## src/rtl/booth_pkg.sv

```systemverilog
// Shared definitions for the Booth operand feeder: operand width, FSM encoding
// and watchdog limit.
package booth_pkg;

  localparam int OP_W = 16;
  localparam int WD_W = 7;
  localparam logic [WD_W-1:0] WD_LIMIT = 7'd96;

  typedef enum logic [2:0] {
    IDLE      = 3'd0,
    START     = 3'd1,
    LOAD_M    = 3'd2,
    LOAD_Q    = 3'd3,
    WAIT_DONE = 3'd4,
    WAIT_CLR  = 3'd5
  } state_t;

  typedef struct packed {
    logic [OP_W-1:0] mcand;
    logic [OP_W-1:0] mplier;
  } operand_pair_t;

endpackage

```

## src/rtl/booth_watchdog.sv

```systemverilog
// Saturating watchdog counter: cleared when a job launches, counts while the
// feeder waits for the multiplier, flags when the limit is reached.
module booth_watchdog
  import booth_pkg::*;
#(
  parameter logic [WD_W-1:0] LIMIT = WD_LIMIT
) (
  input  logic clk,
  input  logic rst,
  input  logic i_clear,
  input  logic i_enable,
  output logic o_hit
);

  logic [WD_W-1:0] r_count;

  // NOTE: sequential state is assigned with <= so every flop samples the
  // pre-edge values; blocking assignments here would create order-dependent races.
  always_ff @(posedge clk or posedge rst) begin
    if (rst) begin
      r_count <= '0;
    end else if (i_clear) begin
      r_count <= '0;
    end else if (i_enable && !o_hit) begin
      r_count <= r_count + 1'b1;
    end
  end

  assign o_hit = (r_count == LIMIT);

endmodule

```

## src/rtl/booth_operand_feeder.sv

```systemverilog
// Feeds operand pairs to a Booth multiplier over a shared bus: start pulse,
// multiplicand, multiplier, then waits for done. Define BOOTH_FEED_SKID_EN for a 1-entry skid buffer.
module booth_operand_feeder
  import booth_pkg::*;
(
  input  logic            clk,
  input  logic            rst,
  input  logic            s_valid,
  input  logic [OP_W-1:0] s_mcand,
  input  logic [OP_W-1:0] s_mplier,
  output logic            s_ready,
  output logic            start,
  output logic [OP_W-1:0] data_in,
  input  logic            mult_done,
  output logic            job_done,
  output logic            timeout,
  output logic            busy
);

  state_t        r_state;
  state_t        w_next;
  operand_pair_t r_op;
  operand_pair_t w_in_pair;
  operand_pair_t w_launch_pair;
  logic          w_launch;
  logic          w_wd_hit;
  logic          w_job_done_set;
  logic          w_timeout_set;
  logic          r_job_done;
  logic          r_timeout;

  assign w_in_pair = '{mcand: s_mcand, mplier: s_mplier};

`ifdef BOOTH_FEED_SKID_EN
  operand_pair_t r_skid;
  logic          r_skid_valid;
  logic          w_accept;

  assign s_ready  = !r_skid_valid;
  assign w_accept = s_valid && s_ready;
  // A buffered pair always wins over a newly offered one.
  assign w_launch      = (r_state == IDLE) && !mult_done && (r_skid_valid || s_valid);
  assign w_launch_pair = r_skid_valid ? r_skid : w_in_pair;

  always_ff @(posedge clk or posedge rst) begin
    if (rst) begin
      r_skid_valid <= 1'b0;
      r_skid       <= '0;
    end else if (r_skid_valid) begin
      if (w_launch) begin
        r_skid_valid <= 1'b0;
      end
    end else if (w_accept && !w_launch) begin
      r_skid_valid <= 1'b1;
      r_skid       <= w_in_pair;
    end
  end
`else
  assign s_ready       = (r_state == IDLE) && !mult_done;
  assign w_launch      = s_valid && s_ready;
  assign w_launch_pair = w_in_pair;
`endif

  booth_watchdog u_watchdog (
    .clk      (clk),
    .rst      (rst),
    .i_clear  (w_launch),
    .i_enable (r_state == WAIT_DONE),
    .o_hit    (w_wd_hit)
  );

  always_ff @(posedge clk or posedge rst) begin
    if (rst) begin
      r_state <= IDLE;
    end else begin
      r_state <= w_next;
    end
  end

  // NOTE: every output of this block gets a default first, so no path leaves
  // a signal unassigned and no latch is inferred.
  always_comb begin
    w_next         = r_state;
    start          = 1'b0;
    data_in        = '0;
    w_job_done_set = 1'b0;
    w_timeout_set  = 1'b0;
    unique case (r_state)
      IDLE: begin
        if (w_launch) begin
          w_next = START;
        end
      end
      START: begin
        start  = 1'b1;
        w_next = LOAD_M;
      end
      LOAD_M: begin
        data_in = r_op.mcand;
        w_next  = LOAD_Q;
      end
      LOAD_Q: begin
        data_in = r_op.mplier;
        w_next  = WAIT_DONE;
      end
      WAIT_DONE: begin
        data_in = r_op.mplier;
        // A real completion takes priority over a watchdog hit on the same cycle.
        if (mult_done) begin
          w_job_done_set = 1'b1;
          w_next         = WAIT_CLR;
        end else if (w_wd_hit) begin
          w_timeout_set = 1'b1;
          w_next        = WAIT_CLR;
        end
      end
      WAIT_CLR: begin
        if (!mult_done) begin
          w_next = IDLE;
        end
      end
      default: begin
        w_next = IDLE;
      end
    endcase
  end

  // NOTE: the operand registers are reset even though their value is only read
  // after a launch, so data_in and internal state are fully defined out of reset.
  always_ff @(posedge clk or posedge rst) begin
    if (rst) begin
      r_op <= '0;
    end else if (w_launch) begin
      r_op <= w_launch_pair;
    end
  end

  always_ff @(posedge clk or posedge rst) begin
    if (rst) begin
      r_job_done <= 1'b0;
      r_timeout  <= 1'b0;
    end else begin
      r_job_done <= w_job_done_set;
      if (w_timeout_set) begin
        r_timeout <= 1'b1;
      end
    end
  end

  assign job_done = r_job_done;
  assign timeout  = r_timeout;
  assign busy     = (r_state != IDLE);

endmodule

```

## config.mk

```make
export PLATFORM = asap7
export DESIGN_NAME = booth_operand_feeder
export DESIGN_NICKNAME = d
export VERILOG_FILES = /design/src/rtl/booth_pkg.sv /design/src/rtl/booth_watchdog.sv /design/src/rtl/booth_operand_feeder.sv
export SDC_FILE = /design/constraint.sdc
export NUM_CORES = 1
export LEC_CHECK = 0
export BUFFER_PORTS_ARGS = -buffer_cell BUFx2_ASAP7_75t_R
export CELL_PAD_IN_SITES_DETAIL_PLACEMENT = 1
export CELL_PAD_IN_SITES_GLOBAL_PLACEMENT = 2
export CORE_UTILIZATION = 37
export CORNER = BC
export CTS_CLUSTER_SIZE = 20
export DETAILED_ROUTE_END_ITERATION = 10
export PLACE_DENSITY_LB_ADDON = 0.2
export REMOVE_ABC_BUFFERS = 1
export SLEW_MARGIN = 30
export SYNTH_ARGS = -nofsm -noshare
export SYNTH_HDL_FRONTEND = slang
export SYNTH_SLANG_ARGS = --single-unit
```

## constraint.sdc

```tcl
# times in ps, capacitances in fF
create_clock -name clk -period 220 [get_ports clk]
set_input_delay 33 -clock clk [delete_from_list [all_inputs] [get_ports clk]]
set_output_delay 33 -clock clk [all_outputs]
set_load 1 [all_outputs]
```

Yosys cells after proc, flatten, opt, wreduce, memory -nomap -nowiden
Index checks and enable logic that the tools add are counted.
{"block": "op_classes", "addsub": 1, "n_eq_ne": 9, "muxes": 14, "n_reduce_logical": 10}
{"op": "16-bit one-hot mux with 2 select lines", "n": 1}
{"op": "3-bit one-hot mux with 6 select lines", "n": 1}
{"op": "7-bit 2-to-1 mux", "n": 2}
{"op": "3-bit 2-to-1 mux", "n": 4}
{"op": "7-bit by 1-bit adder with 7-bit output (second input constant)", "n": 1}
{"op": "7-bit equality test (second input constant)", "n": 1}
{"op": "3-bit by 2-bit equality test with 1-bit output (second input constant)", "n": 2}
{"op": "3-bit equality test (second input constant)", "n": 2}
{"op": "1-bit 2-to-1 mux", "n": 6}
{"op": "3-bit by 1-bit equality test with 1-bit output (second input constant)", "n": 1}
{"op": "1-bit logical AND", "n": 3}
{"op": "3-bit logical NOT", "n": 1}
{"op": "3-bit inequality test (second input constant)", "n": 1}
{"op": "3-bit AND reduction", "n": 1}
{"op": "3-bit nonzero test", "n": 1}
{"op": "1-bit logical NOT", "n": 2}
{"op": "2-bit by 1-bit inequality test with 1-bit output (second input constant)", "n": 1}
{"op": "2-bit inequality test (second input constant)", "n": 1}
{"op": "2-bit nonzero test", "n": 1}
{"op": "2-bit OR reduction", "n": 1}
{"block": "totals", "regBits": 44, "inputBits": 36, "output_inout_bits": 21, "word_cells": 40}

Logic depth before layout (Yosys ltp)
{"block": "depth", "word_depth": 5, "mapped_depth": 7, "mapped_depth_nobuf": 4}

Cells and area by module
From an unflattened synthesis, not the netlist that was laid out.
{"block": "hier_totals", "hier_cells": 194, "area_unflattened_um2": 31.668}
{"module": "booth_operand_feeder", "instances": 1, "cells_per_inst": 157, "area_per_inst_um2": 26.229, "seq_area_each_um2": 14.026}
{"module": "booth_watchdog", "instances": 1, "cells_per_inst": 37, "area_per_inst_um2": 5.438, "seq_area_each_um2": 2.654}

Worst setup path after synthesis
Ideal clock, no wire load.
{"block": "synth_timing", "kind": "register to output", "start": "register r_state[2]", "end": "output data_in[10]", "t_arrival_ps": 164.1, "required_time_ps": 187.0, "setup_slack_ps": 22.9, "path_stages_with_launch": 6, "path_buffers": 1, "cell_sequence": "DFFASRHQNx1 -> INVx1 -> AND3x1 -> NOR2x2 -> BUFx6f -> OAI22x1"}
{"block": "synth_between", "elab_chain_cells": 3, "elab_cells_between_ends": 5}
{"item": "start, declared", "line": "booth_operand_feeder.sv:20", "rtl": "state_t r_state;"}
{"item": "start signal, assigned", "line": "booth_operand_feeder.sv:76", "rtl": "r_state <= w_next;"}
{"item": "3-bit by 2-bit equality test with 1-bit output / 3-bit equality test (equally long branches)", "line": "booth_operand_feeder.sv:88", "rtl": "unique case (r_state)"}
{"item": "2-bit OR reduction (no source line)"}
{"item": "16-bit one-hot mux with 2 select lines *", "line": "booth_operand_feeder.sv:88"}
{"item": "end, declared", "line": "booth_operand_feeder.sv:13", "rtl": "output logic [OP_W-1:0] data_in,"}
Every way passes the cells marked *; elsewhere a longest branch is shown, timed or not.

Worst setup path in the final report
{"block": "layout_timing", "start": "register r_state[1]", "end": "output data_in[6]"}
The elaborated chain is that of the path after synthesis.

==> out/results.ini <==
[yosys]
yosysSeqAreaShare_pct = 51.86
yosysTopAreaCellShare_pct = 51.86
syn_inst = 198
synth_comb_area_leader = compound AO/OA/AOI/OAI gates
synth_top_cell_by_area = DFFASRHQNx1
async_flop_share_pct = 100.0
ys_types = 29
synth_common_cells = DFFASRHQNx1 (44), NAND2x1 (36), OA21x2 (32), OAI22x1 (16), INVx1 (14)
netlist_area_um2 = 32.16
synth.most_common_cell = DFFASRHQNx1
avgSynthCellArea_um2 = 0.1624
synth-compound-area-share_pct = 21.67
synth_simple_gate_area_share_pct = 18.09
synth-main-ff-cell = DFFASRHQNx1
synth_warnings = 1
synthTopCellsByArea = DFFASRHQNx1 (52%), OA21x2 (10%), NAND2x1 (9.8%)
ys_seq_elements = 44
synth_fa_ha_area_share_pct = 0
synth_xor_area_share_pct = 0.4986

[sta]
fin_worst_skew_ps = 3.386
worst_pin_slew_ps = 103.4
rsz0062_at_grt = true
min_period_ps = 230.7
post-route-period-util_pct = 104.8
hold_viol = 0
slew_viol_final = 0
final.setup.tns_ps = -134.1
fmax_mhz = 4335
setup_viol = 16
max_slew_margin_pct = 67.70
setup_slack_ps = -10.67

[drt]
wl_um = 620
drcViolationCount = 0
postRouteAntennaNets = 0
via_per_inst = 5.795
drtIter0Drc = 58
via_count = 2150
dr.pass1.iters = 3
wl_per_cell_um = 1.671

[clock_network]
clockRootBuffer = BUFx2
clock_path_buffers = 2
clkLatencyLatePin_ps = 39
htree_levels = 2
cts_tree = built
clk_pin_slew_ps = 30
cts_made_buffers = 5
cts_num_sinks = 44

[worst_setup_path]
max_stage_delay_ps = 50
cp-startpoint = r_state[1]
reg2reg_from = r_state[1]
critPathCaptureType = output port
cp-start-kind = register
crit_type = register to output port
cp.required_ps = 187
crit_chain = BUFx3 > INVx2 > AND3x4 > NOR2x2 > BUFx6f > OAI22x1 > BUFx3
worstPathMaxFanout = 8
slowest_stage = DFFASRHQNx1
cp-endpoint = data_in[6]
reg2reg_depth = 7
worstPathArrival_ps = 198
r2r_slack_ps = 14
crit_top_cell = BUFx3
rr_endpoint = r_op[18]

[status]
violations = setup timing
status = finished with violations

[finish]
layout.nets = 339
n_fill_cell = 573
area_growth_pct = 27.56
num_antenna_cells = 0
drive_gt1_share_pct = 41.58

[power]
p_per_area_mw_per_mm2 = 36240
ir_drop_uv = 6200
power_leakage_nw = 19.88
power_mw = 1.487

[grt]
grt_start_max_net_pins = 45
grt_pass1_vias = 2150
grt_util_all_layers_pct = 6.377
grt_pass1_wl_um = 1018
grt_overflow = 0

[place]
hpwlAfterDp_um = 428.7
dp_slack_ps = 22.85
io_buffer_count = 56
gp_congestion = 0.5290

[die]
rows = 34
dieArea_um2 = 128.2
core_area_um2 = 85.26
io_pins = 57
die-width_um = 11.32
die_h_um = 11.32
start_util_pct = 37.72

[run]
cap_violations = 0

[worst_hold_path]
min_path_type = input port to register

[repair_timing]
action,in CTS,in global routing
cloned,1,0
pin swaps,2,0
endpoints found under the setup margin,16,16
setup buffers,5,0
hold buffers,0,0
gates resized for setup,23,0
hold endpoints to repair,0,0
[state kept, by name, summed over array words and instances, names as in the netlist]
name / count
r_op: 32
u_watchdog.r_count: 7
r_state: 3
job_done: 1
timeout: 1
[cells by family (layout without fill, tap and decap cells)]
group,count (synthesis),after routing
other,1,44
xor gates and xnor gates,1,1
DFF,44,44
AOI/OAI and AO/OA,60,60
and+or+nand+nor,62,62
buffers and inverters,30,92
[area by class of cell]
cell class	count	area (um2)	area share (%)
Multi-Input combinational cell	123	13.19	32.16
Clock buffer	7	0.6707	1.635
Tie cell	44	1.925	4.691
Sequential cell	44	16.68	40.65
Tap cell	68	1.983	4.833
Inverter	16	0.7436	1.812
Timing Repair Buffer	69	5.832	14.21
[routing by layer]
metal | up-vias | GRT usage (%) | wire [um]
M4 | 34 | 3.084 | 59
M6 | 0 | 0 | 0
M5 | 0 | 2.498 | 27
M2 | 1186 | 14.40 | 248
M1 | 832 | - | -
M7 | - | 0 | 0
M3 | 98 | 11.61 | 285
[worst min-delay path by stage]
stage	start	end	slack (ps)	depth (start not counted)
4_1_cts	s_mplier[14]	r_op[14]	3	2
5_1_grt	s_mplier[14]	r_op[14]	0.4	2
2_1_floorplan	mult_done	job_done	35	1
6_report	s_mplier[14]	r_op[14]	3	2
3_5_place_dp	timeout	timeout	38	1
3_3_place_gp	timeout	timeout	37	1
[worst max-delay path: cells and delay by family, from the launching register on]
family | cells | cell delay, ps
buffers and inverters | 4 | 58
flip-flops | 1 | 50
AND/OR/NAND/NOR | 2 | 31
AO/OA/AOI/OAI | 1 | 13
[cells in the final DEF (no fill, tap or decap), types with 2 or more instances in the layout]
master       netlist  routed
AND2x2             4       4
AND3x1             5       3
AND3x4             0       2
AND4x1             2       2
AO21x1             5       5
BUFx2              1      46
BUFx3              5      23
BUFx6f             6       4
DFFASRHQNx1       44      44
INVx1             14      13
INVx2              2       3
NAND2x1           36      36
OA21x2            32      32
OAI21x1            3       3
OAI22x1           16      16
OR2x2              2       2
OR3x1              6       5
OR5x1              3       3
TIEHIx1            1      44
[metrics by stage]
step           hold WS [ps]  cell area, um2  utilization, %  instances
2_1_floorplan         35.29           32.28               -        227
3_3_place_gp          37.38           39.15           45.91        358
3_5_place_dp          37.72           39.15           45.91        358
4_1_cts               3.021           41.03           48.12        371
5_1_grt              0.3638           41.03           48.12        371
6_report              3.378           41.03           48.12        371
[where the power goes]
part | internal (mW) | leakage [nW] | switching (mW) | total (mW)
sequential | 0.469 | 5.25 | 0.119 | 0.588
combinational | 0.427 | 14.1 | 0.311 | 0.738
clock | 0.0674 | 0.489 | 0.0933 | 0.161
total | 0.964 | 19.9 | 0.523 | 1.49
No activity file was read; power rests on OpenSTA's default activity.
